**config.mk**
```make
export PLATFORM = asap7
export DESIGN_NAME = timer_dev
export DESIGN_NICKNAME = d
export VERILOG_FILES = /design/src/rtl/timer_dev_pkg.sv /design/src/rtl/timer_dev.sv
export SDC_FILE = /design/constraint.sdc
export NUM_CORES = 1
export LEC_CHECK = 0
export BUFFER_PORTS_ARGS = -buffer_cell BUFx2_ASAP7_75t_R
export CAP_MARGIN = 20
export CORE_MARGIN = 1
export CORE_UTILIZATION = 54
export CORNER = TC
export DETAILED_ROUTE_END_ITERATION = 8
export PLACE_DENSITY = 0.77
export RECOVER_POWER = 25
export SYNTH_ARGS = -nofsm -noshare
export SYNTH_HDL_FRONTEND = slang
export SYNTH_SLANG_ARGS = --single-unit
```
**constraint.sdc**
```tcl
# times in ps, capacitances in fF
create_clock -name clk -period 310 [get_ports clk]
set_input_delay 15.5 -clock clk [delete_from_list [all_inputs] [get_ports clk]]
set_output_delay 15.5 -clock clk [all_outputs]
set_load 5 [all_outputs]
```
**src/rtl/timer_dev_pkg.sv**
```systemverilog
// timer_dev_pkg: register offsets, CTRL bit positions, MODE and FSM encodings shared by the timer and MOV
package timer_dev_pkg;
    localparam logic [1:0] OFF_CTRL   = 2'd0;
    localparam logic [1:0] OFF_PRESET = 2'd1;
    localparam logic [1:0] OFF_COUNT  = 2'd2;
    localparam logic [1:0] OFF_RSVD   = 2'd3;
    localparam int CTRL_EN      = 0;
    localparam int CTRL_MODE_LO = 1;
    localparam int CTRL_MODE_HI = 2;
    localparam int CTRL_IM      = 3;
    localparam logic [1:0] MODE_ONESHOT = 2'b00;
    localparam logic [1:0] MODE_AUTO    = 2'b01;
    typedef enum logic [1:0] {ST_IDLE, ST_LOAD, ST_CNT, ST_INT} state_t;
endpackage

```
**src/rtl/timer_dev.sv**
```systemverilog
// timer_dev: memory-mapped countdown timer with one-shot / auto-reload modes and masked irq
// Ports: clk, reset (async active-low), sel/we/addr/wdata bridge write side,
//        rdata combinational read data, irq = CTRL.IM & expiry flag.
module timer_dev
    import timer_dev_pkg::*;
#(
    parameter logic [31:0] RST_PRESET = 32'h0
) (
    input  logic        clk,
    input  logic        reset,
    input  logic        sel,
    input  logic        we,
    input  logic [1:0]  addr,
    input  logic [31:0] wdata,
    output logic [31:0] rdata,
    output logic        irq
);
    logic [3:0]  r_ctrl;
    logic [31:0] r_preset;
    logic [31:0] r_count;
    logic        r_flag;
    state_t      r_state;
    logic        w_wr_ctrl;
    logic        w_wr_preset;
    logic        w_auto;
    logic        w_rearm;

    assign w_wr_ctrl   = sel & we & (addr == OFF_CTRL);
    assign w_wr_preset = sel & we & (addr == OFF_PRESET);
    assign w_auto      = r_ctrl[CTRL_MODE_HI:CTRL_MODE_LO] == MODE_AUTO;
    // The one-shot flag survives plain CTRL edits (e.g. unmasking IM after expiry);
    // it is released by a PRESET write or a CTRL write that re-arms EN.
    assign w_rearm     = w_wr_preset | (w_wr_ctrl & wdata[CTRL_EN]);

    always_ff @(posedge clk or negedge reset) begin
        if (!reset) begin
            r_ctrl   <= '0;
            r_preset <= RST_PRESET;
        end else begin
            // A software CTRL write takes priority over the one-shot EN clear
            if (w_wr_ctrl)
                r_ctrl <= wdata[3:0];
            else if (r_state == ST_INT && !w_auto)
                r_ctrl[CTRL_EN] <= 1'b0;
            if (w_wr_preset)
                r_preset <= wdata;
        end
    end

    always_ff @(posedge clk or negedge reset) begin
        if (!reset) begin
            r_state <= ST_IDLE;
            r_count <= '0;
            r_flag  <= 1'b0;
        end else begin
            // Setting wins over any release in the same cycle; auto-reload keeps it to one cycle
            r_flag <= (r_state == ST_INT) ? 1'b1 : (w_auto || w_rearm) ? 1'b0 : r_flag;
            case (r_state)
                ST_IDLE: if (r_ctrl[CTRL_EN]) r_state <= ST_LOAD;
                ST_LOAD: begin
                    r_count <= r_preset;
                    r_state <= ST_CNT;
                end
                ST_CNT: begin
                    // COUNT<=1 (including a PRESET of 0) expires without wrapping
                    if (!r_ctrl[CTRL_EN])
                        r_state <= ST_IDLE;
                    else if (r_count > 32'd1)
                        r_count <= r_count - 32'd1;
                    else begin
                        r_count <= '0;
                        r_state <= ST_INT;
                    end
                end
                ST_INT:  r_state <= ST_IDLE;
                default: r_state <= ST_IDLE;
            endcase
        end
    end

    always_comb begin
        rdata = !sel                ? '0 :
                addr == OFF_CTRL    ? {28'd0, r_ctrl} :
                addr == OFF_PRESET  ? r_preset :
                addr == OFF_COUNT   ? r_count : '0;
    end

    assign irq = r_ctrl[CTRL_IM] & r_flag;
endmodule

```
### Word-level counts from Yosys, hierarchy flattened

Cells that the tools add are included.

* RAM bits: 0
* latch bits: 0
* output and inout bits: 33
* memories kept: 0
* word-level logic and storage cells: 48
* register bits: 71
* ROM bits: 0
* input port bits: 38

* add/sub/neg operators: 1
* bitwise gates (word level): 6
* multipliers: 0
* div/mod/pow operators: 0
* reductions and logical operators: 10
* magnitude comparators: 1
* multiplexer cells: 15
* eq/ne operators: 9
* shifts and indexed selects: 0

Operators by type and width (count)
* 32-bit two-way mux: 6
* 32-bit one-hot mux with 2 select lines: 1
* 32-bit by 1-bit > comparator with 1-bit output (second input constant): 1
* 32-bit by 1-bit subtractor with 32-bit output (second input constant): 1
* 2-bit one-hot mux with 4 select lines: 1
* 2-bit by 1-bit equality test with 1-bit output (second input constant): 3
* 2-bit equality test (second input constant): 3
* 2-bit two-way mux: 3
* 2-bit nonzero test: 3
* 1-bit bitwise AND: 5
* 2-bit logical NOT: 2
* 1-bit two-way mux: 4
* 2-bit inequality test (second input constant): 2
* 2-bit AND reduction: 2
* 3-bit inequality test (second input constant): 1
* 1-bit logical AND: 1
* 1-bit logical NOT: 1
* 1-bit logical OR: 1
* 1-bit OR: 1

### Longest topological paths before layout

Gate-level depths: netlist of the first run.

* depth after elaboration: 7
* depth in mapped cells: 8
* gate-level depth less buffers: 6

### Worst setup path before layout of the first run

OpenSTA, ideal clock, no wires.

* path kind: reg2reg
* from: register r_count[3]
* to: register r_count[30]
* path slack: 18.6 ps
* period minus slack after synthesis: 291.4 ps
* library setup time: 18.8 ps
* data required time: 291.2 ps
* path buffers: 2
* data arrival time: 272.6 ps
* stages on the path, launching flop included: 8
* cells stage by stage: DFFASRHQNx1 > AND4x1 > BUFx6f > AND4x1 > BUFx6f > AND4x1 > AO32x1 > AO22x2

* longest elaborated chain between the ends: 4
* elaborated cells on any way between the ends: 5
* those cells by class: 1 x add/sub; 1 x order compare; 3 x mux

Ends and longest elaborated chain
* from (decl): RTL line timer_dev.sv:20 `logic [31:0] r_count;`
* from (signal assigned): RTL line timer_dev.sv:61 `r_count <= r_preset;`
* from (signal assigned): RTL line timer_dev.sv:69 `r_count <= r_count - 32'd1;`
* 32-bit by 1-bit subtractor with 32-bit output or 32-bit by 1-bit > comparator with 1-bit output (tied branches): RTL line timer_dev.sv:69, timer_dev.sv:68
* 32-bit two-way mux (*): RTL line timer_dev.sv:68 `else if (r_count > 32'd1)`
* 32-bit two-way mux (*): RTL line timer_dev.sv:66 `if (!r_ctrl[CTRL_EN])`
* 32-bit one-hot mux with 2 select lines (*): RTL line timer_dev.sv:58 `case (r_state)`

Mark *: on every way between the ends. The rest lies on a longest branch, timed or not. The select of a mux whose other input is x is not followed.
A chain may end at the register's enable or synchronous reset.

### Final worst setup path of the first run

* from: register r_count[3]
* to: register r_count[17]

The elaborated chain is that of the path after synthesis.

==> flow_metrics.tcl, run 1 <==
set metrics [dict create \
    status "complete, but fails checks" \
    failed_checks "max-slew violations" \
    num_io_pins 71 \
    hpwl_mm 1.19 \
    tightestPinTransition_ps 334 \
    fin_nets 800 \
    tns_ps 0 \
    synth_area_um2 73.1 \
    cts_sinks 71 \
    drc 0 \
    die-area_um2 186 \
    core_area_um2 131 \
    max_stage_delay_ps 74 \
    initial_utilization_pct 55.8 \
    relSlewSlack_pct -4.50 \
    cp_max_fo 10 \
    max-vdd-ir-drop_mv 5.27 \
    cts_buffers 9 \
    worst_setup_path_end_kind "flop" \
    holdPathEnd "r_preset[27]" \
    critical_path_arrival_ps 345 \
    ys_types 35 \
    gp_congestion 0.593 \
    yosysWarnings 1 \
    r2r-start "r_count[3]" \
    fin_util_pct 69.5 \
    drtPass1Iterations 4 \
    net-switching-power_mw 0.630 \
    cts_tree "built" \
    die_w_um 13.6 \
    cap_violations 0 \
    synthFlopType "DFFASRHQNx1" \
    ys_seq_elements 71 \
    drt-wirelength-per-cell_um 2.00 \
    finalHoldViolations 0 \
    htree_levels 3 \
    pwr-share-clk_pct 13.3 \
    post-route-min-period_ps 300 \
    grt_usage_pct 11.7 \
    r2r_slack_ps 10 \
    crit_type "reg -> reg" \
    grt_pass1_vias 5722 \
    viasPerCell 7.15 \
    avgSynthCellArea_um2 0.136 \
    grt-ovfl-total 0 \
    swShare_pct 41.3 \
    n_antenna_cell 0 \
    seqCellArea_um2 26.9 \
    finalSetupViolations 0 \
    root_buffer "BUFx4" \
    critical_path.cell_chain "AND4x1 -> AND5x2 -> OA211x2 -> AO21x1 -> AO32x1" \
    drive_above_1_share_pct 39.0 \
    placementRows 42 \
    synthCells 538 \
    m4WireLength_um 216 \
    syn2layout_area_growth_pct 24.6 \
    grt_pass1_wl_mm 2.76 \
    power.density_mw_per_mm2 16700 \
    crit_required_ps 355 \
    critical-path-slowest-cell "DFFASRHQNx1" \
    ant_nets 0 \
    r2r_cells 5 \
    post-route-period-util_pct 96.6 \
    ys_seq_area_share_pct 36.8 \
    multiInputGateArea_um2 40.0 \
    dr.first_iter.drc_count 181 \
    grt_max_degree 72 \
    start_kind "flop" \
    hp-start "wdata[27]" \
    wl_mm 1.70 \
    p_leak_nw 66.4 \
    fill_cells 694 \
    clock_path_buffers 2 \
    rsz0062_at_grt "no" \
    async_reset_ff_share_pct 100 \
    drt-m2-wl_um 588 \
    comb_power_share_pct 54.3 \
    cts_resized 0 \
    min-delay-path-class "in -> reg" \
    num_vias 6074 \
    r2r-end "r_count[17]" \
    seqPwrFrac_pct 32.5 \
    io_buffers 70 \
    cts.clk_slew.worst_paths_ps 22 \
    clock_skew_ps 3.80 \
    top_layer "M5" \
    clk_latency_ps 64 \
    intPower_mw 0.896 \
    max_freq_mhz 3340 \
    drv_slew 68 \
    fp.dieH_um 13.6 \
    hold_path_depth 4 \
    dr_wl_m3_um 841 \
]
## registers in the layout (all words and copies together) (netlist names)
name      flops
r_count      32
r_ctrl        4
r_flag        1
r_preset     32
r_state       2
## routing by layer
layer,track usage (%),vias to the layer above
M6,0,0
M3,23.9,418
M2,26.8,3296
M7,0,-
M4,3.17,60
M5,3.31,0
M1,-,2300
## layout make-up
cell class	count	area share (%)
timing repair buffer	202	17.4
clock buffer	14	1.95
clock inverter	1	0.0960
inverter	19	0.976
tie	71	3.41
tap	84	2.69
sequential	71	29.5
multi-input combinational	388	43.9
## cell usage after synthesis, types with 4 or more instances
library cell	count	area (µm²)
OAI22x1	32	4.67
OAI21x1	11	1.28
AND3x1	13	1.14
NAND2x1	40	3.50
AND2x2	53	4.64
BUFx2	37	2.70
OA21x2	10	1.02
OA211x2	6	0.700
DFFASRHQNx1	71	26.9
AO22x1	4	0.525
AO32x1	21	2.45
OR3x1	15	1.31
AO21x1	70	6.12
NOR2x1	47	4.11
BUFx6f	10	1.46
AND5x1	6	0.700
AND4x1	26	2.65
BUFx3	11	0.962
AOI21x1	15	1.75
AND5x2	4	1.17
INVx1	17	0.744
## power by group through the flow
stage | clock network (mW) | logic [mW] | registers, mW
after global routing | 0.214 | 0.864 | 0.502
after global placement | 0 | 0.790 | 0.498
final | 0.202 | 0.828 | 0.495
after CTS | 0.204 | 0.814 | 0.493
after floorplan | 0 | 0.688 | 0.475
after detailed placement | 0 | 0.798 | 0.501
## cell families after synthesis
family,count (synthesis),synth area share (%)
flops,71,36.8
simple gates,210,27.4
other cells,1,0.0598
buf+inv,78,8.38
compound gates,176,26.9
xor+xnor,2,0.439
## worst max path at each step
stage	startpoint	to	slack (ps)	cells after the start
floorplan	r_count[3]	r_count[30]	19	7
global placement	r_count[4]	r_count[12]	23	6
detailed placement	r_count[4]	r_count[18]	14	5
CTS	r_count[4]	r_count[14]	10	5
global route	r_count[1]	rdata[1]	2	6
finish	r_count[3]	r_count[17]	10	5
## metrics by stage
step / cells / setup WS, ps / power (mW) / hold WS, ps / instance area (µm²)
2_1_floorplan: 608 / 18.5 / 1.16 / -5.66 / 76.2
3_3_place_gp: 758 / 22.8 / 1.29 / 40.0 / 83.6
3_5_place_dp: 758 / 14.2 / 1.30 / 40.3 / 83.6
4_1_cts: 839 / 10.1 / 1.51 / 1.27 / 90.3
5_1_grt: 850 / 2.07 / 1.58 / 0.230 / 91.1
6_report: 850 / 10.5 / 1.53 / 4.39 / 91.1
## worst max-delay path: cells and delay by family, from the launching register on
kind | cells | cell delay (ps)
AOI/OAI and AO/OA | 3 | 79
and+or+nand+nor | 2 | 125
DFF | 1 | 74
## layout by cell type (no fill, tap or decap), types with 2 or more instances in the layout
master       Yosys  layout
INVx1           17      17
AOI21x1         15      15
NAND2x1         40      40
OAI22x1         32      32
BUFx10           0       3
AND5x1           6       6
INVx3            2       2
AO32x1          21      21
AND2x2          53      53
AND3x1          13      13
TIEHIx1          1      71
DFFASRHQNx1     71      71
AOI211x1         2       2
BUFx4            0       9
AO21x1          70      70
AO22x1           4       4
OR3x1           15      15
NAND3x1          3       3
BUFx6f          10       5
XOR2x2           2       2
NOR2x1          47      47
OA211x2          6       6
AND4x1          26      26
OAI21x1         11      11
OA21x2          10      10
AND5x2           4       4
BUFx2           37     146
BUFx3           11      52
## timing repair
action	4_1_cts	5_1_grt
setup buffers	0	3
hold endpoints to repair	108	8
hold buffers	66	8
setup endpoints to repair	0	7
(Power assumes the default switching activity.)
==> inputs of run 2 (changes only) <==
PLACE_DENSITY = 0.8   (was 0.77)
==> run 2 against run 1 <==
The run now ends clean. Sequential cell count did not move. Wire length rose by 4.0%. Die area did not move. Core utilization rose by 0.14 points. Power rose by 0.98%. Register-to-register slack improved by 4 ps. Critical path type is now reg -> out.
==> flow_metrics.tcl, run 2 (synthesis results as in run 1) <==
set metrics [dict create \
    relSlewSlack_pct 37.4 \
    viasPerCell 7.27 \
    cts.clk_slew.worst_paths_ps 22 \
    drv_slew 0 \
    cts_buffers 9 \
    start_kind "flop" \
    post-route-period-util_pct 96.5 \
    worst_setup_path_end_kind "output pin" \
    fin_area_um2 91.3 \
    grt_pass1_wl_mm 2.78 \
    drt-wirelength-per-cell_um 2.08 \
    finalSetupViolations 0 \
    fin_util_pct 69.7 \
    cts_resized 0 \
    drc 0 \
    initial_utilization_pct 55.8 \
    clock_path_buffers 2 \
    crit_type "reg -> out" \
    grt_max_degree 47 \
    power.density_mw_per_mm2 16900 \
    cts_tree "built" \
    hold-worst-slack_ps 3.38 \
    root_buffer "BUFx4" \
    drive_above_1_share_pct 39.1 \
    num_io_pins 71 \
    htree_levels 3 \
    placementRows 42 \
    die_w_um 13.6 \
    max_freq_mhz 3340 \
    clk_latency_ps 64 \
    ant_nets 0 \
    syn2layout_area_growth_pct 24.9 \
    grt_pass1_vias 5751 \
    finalHoldViolations 0 \
    rsz0062_at_grt "no" \
    drtPass1Iterations 4 \
    core_area_um2 131 \
    cpMostUsedCell "AND2x2" \
    layout_common_cells "146 x BUFx2, 71 x DFFASRHQNx1, 71 x TIEHIx1" \
    final_common_cell "BUFx2" \
    cap_violations 0 \
    hpwl_mm 1.20 \
    grt-ovfl-total 0 \
    power_mw 1.54 \
    clock_skew_ps 3.87 \
    wl_mm 1.77 \
    io_buffers 70 \
    num_vias 6183 \
    top_regs "r_count (32), r_preset (32), r_ctrl (4)" \
    grt_usage_pct 11.9 \
    critical-path-slowest-cell "DFFASRHQNx1" \
    gp_congestion 0.595 \
    fp.dieH_um 13.6 \
    n_antenna_cell 0 \
    min-delay-path-class "in -> reg" \
    status "finished clean" \
    die-area_um2 186 \
    post-route-min-period_ps 299 \
    cp_max_fo 5 \
    dr.first_iter.drc_count 175 \
    max-vdd-ir-drop_mv 6.74 \
    p_leak_nw 66.7 \
    tns_ps 0 \
    tightestPinTransition_ps 200 \
    placed_cell_area_um2 83.9 \
    critical_path_arrival_ps 284 \
    cts_sinks 71 \
    crit_required_ps 295 \
    critical_path.cell_chain "BUFx3 -> AND2x2 -> AO21x1 -> OAI22x1 -> AND2x2 -> BUFx2" \
    max_stage_delay_ps 76 \
    fin_nets 800 \
]
-- run 2: cell types whose count changed in the layout (fill, tap and decap cells not counted), sizes merged --
cell	previous run	this run
BUF	216	217
-- run 2: area by class of cell --
| class | count | area, µm² |
|---|---|---|
| clock buffer | 15 | 1.92 |
| inverter | 19 | 0.889 |
| fill | 651 | 39.8 |
| tap | 84 | 2.45 |
| sequential | 71 | 26.9 |
| multi-input combinational | 388 | 40.0 |
| timing repair buffer | 202 | 15.9 |
| clock inverter | 1 | 0.0729 |
| tie | 71 | 3.11 |
-- run 2: worst paths after layout --
check	end	cells past startpoint	startpoint	slack [ps]
max in group asynchronous	r_preset[4]	4	reset	228
setup reg to reg	r_count[12]	6	r_count[4]	14
hold reg to reg	r_count[19]	1	r_count[19]	68
setup / recovery	rdata[1]	6	r_count[1]	11
min in group asynchronous	r_preset[18]	4	reset	13
hold / removal	r_preset[13]	4	wdata[13]	3
-- run 2: power by group --
group	internal (mW)	total [mW]	switching, mW
Combinational	0.397	0.831	0.434
Sequential	0.391	0.497	0.106
Clock	0.115	0.212	0.0968
Total	0.903	1.54	0.637
-- run 2: repair_timing --
action | CTS | global route
endpoints found under the hold margin | 62 | 7
hold buffers | 67 | 7
endpoints found under the setup margin | 0 | 1
setup buffers | 0 | 1
-- run 2: critical path: cells and delay by family, from the launching register on --
family | cells | cell delay, ps
flip-flops | 1 | 76
buffers and inverters | 2 | 60
AND/OR/NAND/NOR | 2 | 47
AO/OA/AOI/OAI | 2 | 37
-- run 2: per-stage QoR --
| step | cells | setup WS [ps] |
|---|---|---|
| floorplan | 608 | 18.5 |
| global placement | 760 | 17.5 |
| detailed placement | 760 | 14.7 |
| CTS | 843 | 9.48 |
| global route | 851 | 2.34 |
| finish | 851 | 10.7 |
-- run 2: per-layer routing --
metal / GRT usage [%] / wire, µm / vias up
M3: 24.3 / 880 / 451
M7: 0 / 0 / -
M1: - / - / 2301
M5: 4.02 / 72 / 0
M6: 0 / 0 / 0
M2: 27.0 / 627 / 3370
M4: 2.76 / 187 / 61
==> inputs of run 3 (changes only) <==
==> constraint.sdc (replaced) <==
# times in ps, capacitances in fF
create_clock -name clk -period 310 [get_ports clk]
set_input_delay 15.5 -clock clk [delete_from_list [all_inputs] [get_ports clk]]
set_output_delay 15.5 -clock clk [all_outputs]
set_load 0.5 [all_outputs]
==> run 3 against run 2 <==
Non-clock buffer count is 9 higher. Clock power is 12% lower. Cell count is 1.1% higher. Via count is 0.45% higher. Critical endpoint is now r_count[23]. Die area stayed put. Worst setup slack worse by 5.0 ps. Clock skew is 0.52 ps higher. Sequential share of layout area is 0.070 points lower. Highest routed layer unchanged. Core utilization is 0.17 points higher. Power is 3.9% lower. Critical path depth stayed put.
==> flow_metrics.tcl, run 3 (synthesis results as in run 1) <==
set metrics [dict create \
    start_kind "flop" \
    r2r_cells 6 \
    min-delay-path-class "in -> reg" \
    initial_utilization_pct 55.8 \
    p_leak_nw 66.6 \
    io_buffers 70 \
    grt-ovfl-total 0 \
    grt_max_degree 48 \
    root_buffer "BUFx4" \
    place_ws_ps 12.2 \
    ant_nets 0 \
    num_vias 6211 \
    num_io_pins 71 \
    hold-worst-slack_ps 2.79 \
    rsz0062_at_grt "no" \
    crit_type "reg -> reg" \
    layout_common_cells "157 x BUFx2, 71 x DFFASRHQNx1, 71 x TIEHIx1" \
    wl_mm 1.72 \
    die-area_um2 186 \
    clk_latency_ps 65 \
    clock_path_buffers 2 \
    path_depth 6 \
    finalSetupViolations 0 \
    cp-startpoint "r_count[4]" \
    max-vdd-ir-drop_mv 5.55 \
    drv_slew 0 \
    finalWorstSetupSlack_ps 5.71 \
    cp_max_fo 8 \
    hpwl_mm 1.18 \
    grt_pass1_wl_mm 2.76 \
    clock_skew_ps 4.39 \
    grt_pass1_vias 5848 \
    finalHoldViolations 0 \
    post-route-period-util_pct 98.2 \
    critical_path.cell_chain "BUFx3 -> AND5x2 -> AND5x1 -> OA211x2 -> AO21x1 -> AO32x1" \
    core_area_um2 131 \
    critPathTopFamily "simple AND/OR/NAND/NOR gates" \
    die_w_um 13.6 \
    drt-wirelength-per-cell_um 2.00 \
    max_stage_delay_ps 65 \
    tightestPinTransition_ps 214 \
    cts_resized 0 \
    dr.first_iter.drc_count 214 \
    placementRows 42 \
    drc 0 \
    cts_buffers 9 \
    cts.clk_slew.worst_paths_ps 23 \
    relSlewSlack_pct 33.2 \
    r2r-end "r_count[23]" \
    cap_violations 0 \
    crit_required_ps 357 \
    cp_num_buf_inv 1 \
    drtPass1Iterations 4 \
    n_antenna_cell 0 \
    viasPerCell 7.22 \
    top_regs "r_count (32), r_preset (32), r_ctrl (4)" \
    gp_congestion 0.594 \
    crit_end "r_count[23]" \
    final_common_cell "BUFx2" \
    tns_ps 0 \
    fp.dieH_um 13.6 \
    post-route-min-period_ps 304 \
    power.density_mw_per_mm2 16200 \
    syn2layout_area_growth_pct 25.2 \
    drive_above_1_share_pct 39.8 \
    r2r-start "r_count[4]" \
    worst_setup_path_end_kind "flop" \
    grt_usage_pct 11.7 \
    critical-path-slowest-cell "AND5x1" \
    htree_levels 3 \
    critical_path_arrival_ps 352 \
    cts_tree "built" \
    cts_sinks 71 \
    status "finished clean" \
    fin_nets 809 \
    max_freq_mhz 3290 \
    r2r_slack_ps 6 \
]
-- run 3: per-layer routing --
metal / part of all wire (%) / GRT usage [%] / routed length (µm)
M7: 0 / 0 / 0
M6: 0 / 0 / 0
M5: 3.5 / 3.91 / 60
M4: 13 / 3.28 / 230
M3: 49 / 23.1 / 841
M2: 34 / 27.1 / 592
-- run 3: per-stage QoR --
| stage | power, mW | util [%] | instances | instance area [µm²] |
|---|---|---|---|---|
| final | 1.48 | 69.8 | 860 | 91.5 |
| after global routing | 1.53 | 69.8 | 860 | 91.5 |
| after CTS | 1.47 | 69.3 | 850 | 90.8 |
| after detailed placement | 1.27 | 63.9 | 759 | 83.7 |
| after global placement | 1.26 | 63.9 | 759 | 83.7 |
| after floorplan | 1.14 | - | 608 | 76.2 |
-- run 3: worst register-to-register path, delay by kind of cell (launching register included) --
family,cells,stage delay (ps)
compound gates,3,77
simple gates,2,119
buf+inv,1,28
flops,1,63
-- run 3: worst min-delay path by stage --
| stage | startpoint | endpoint | cells after the start |
|---|---|---|---|
| floorplan | reset | r_count[0] | 0 |
| global placement | reset | r_preset[20] | 1 |
| detailed placement | reset | r_preset[20] | 1 |
| CTS | wdata[15] | r_preset[15] | 4 |
| global route | wdata[22] | r_preset[22] | 4 |
| finish | wdata[22] | r_preset[22] | 4 |
-- run 3: power breakdown --
group | internal (mW) | switching, mW
sequential | 0.391 | 0.107
combinational | 0.393 | 0.402
clock | 0.0855 | 0.101
total | 0.870 | 0.610
-- run 3: area by class of cell --
cell class	instances	area [µm²]
tie	71	3.11
tap	84	2.45
inverter	19	0.889
clock buffer	12	1.37
fill	665	39.5
clock inverter	4	0.335
sequential	71	26.9
timing repair buffer	211	16.4
multi-input combinational	388	40.0
-- run 3: timing repair --
item	in CTS	in global routing
hold endpoints to repair	61	10
hold buffers	75	10
setup buffers	0	0
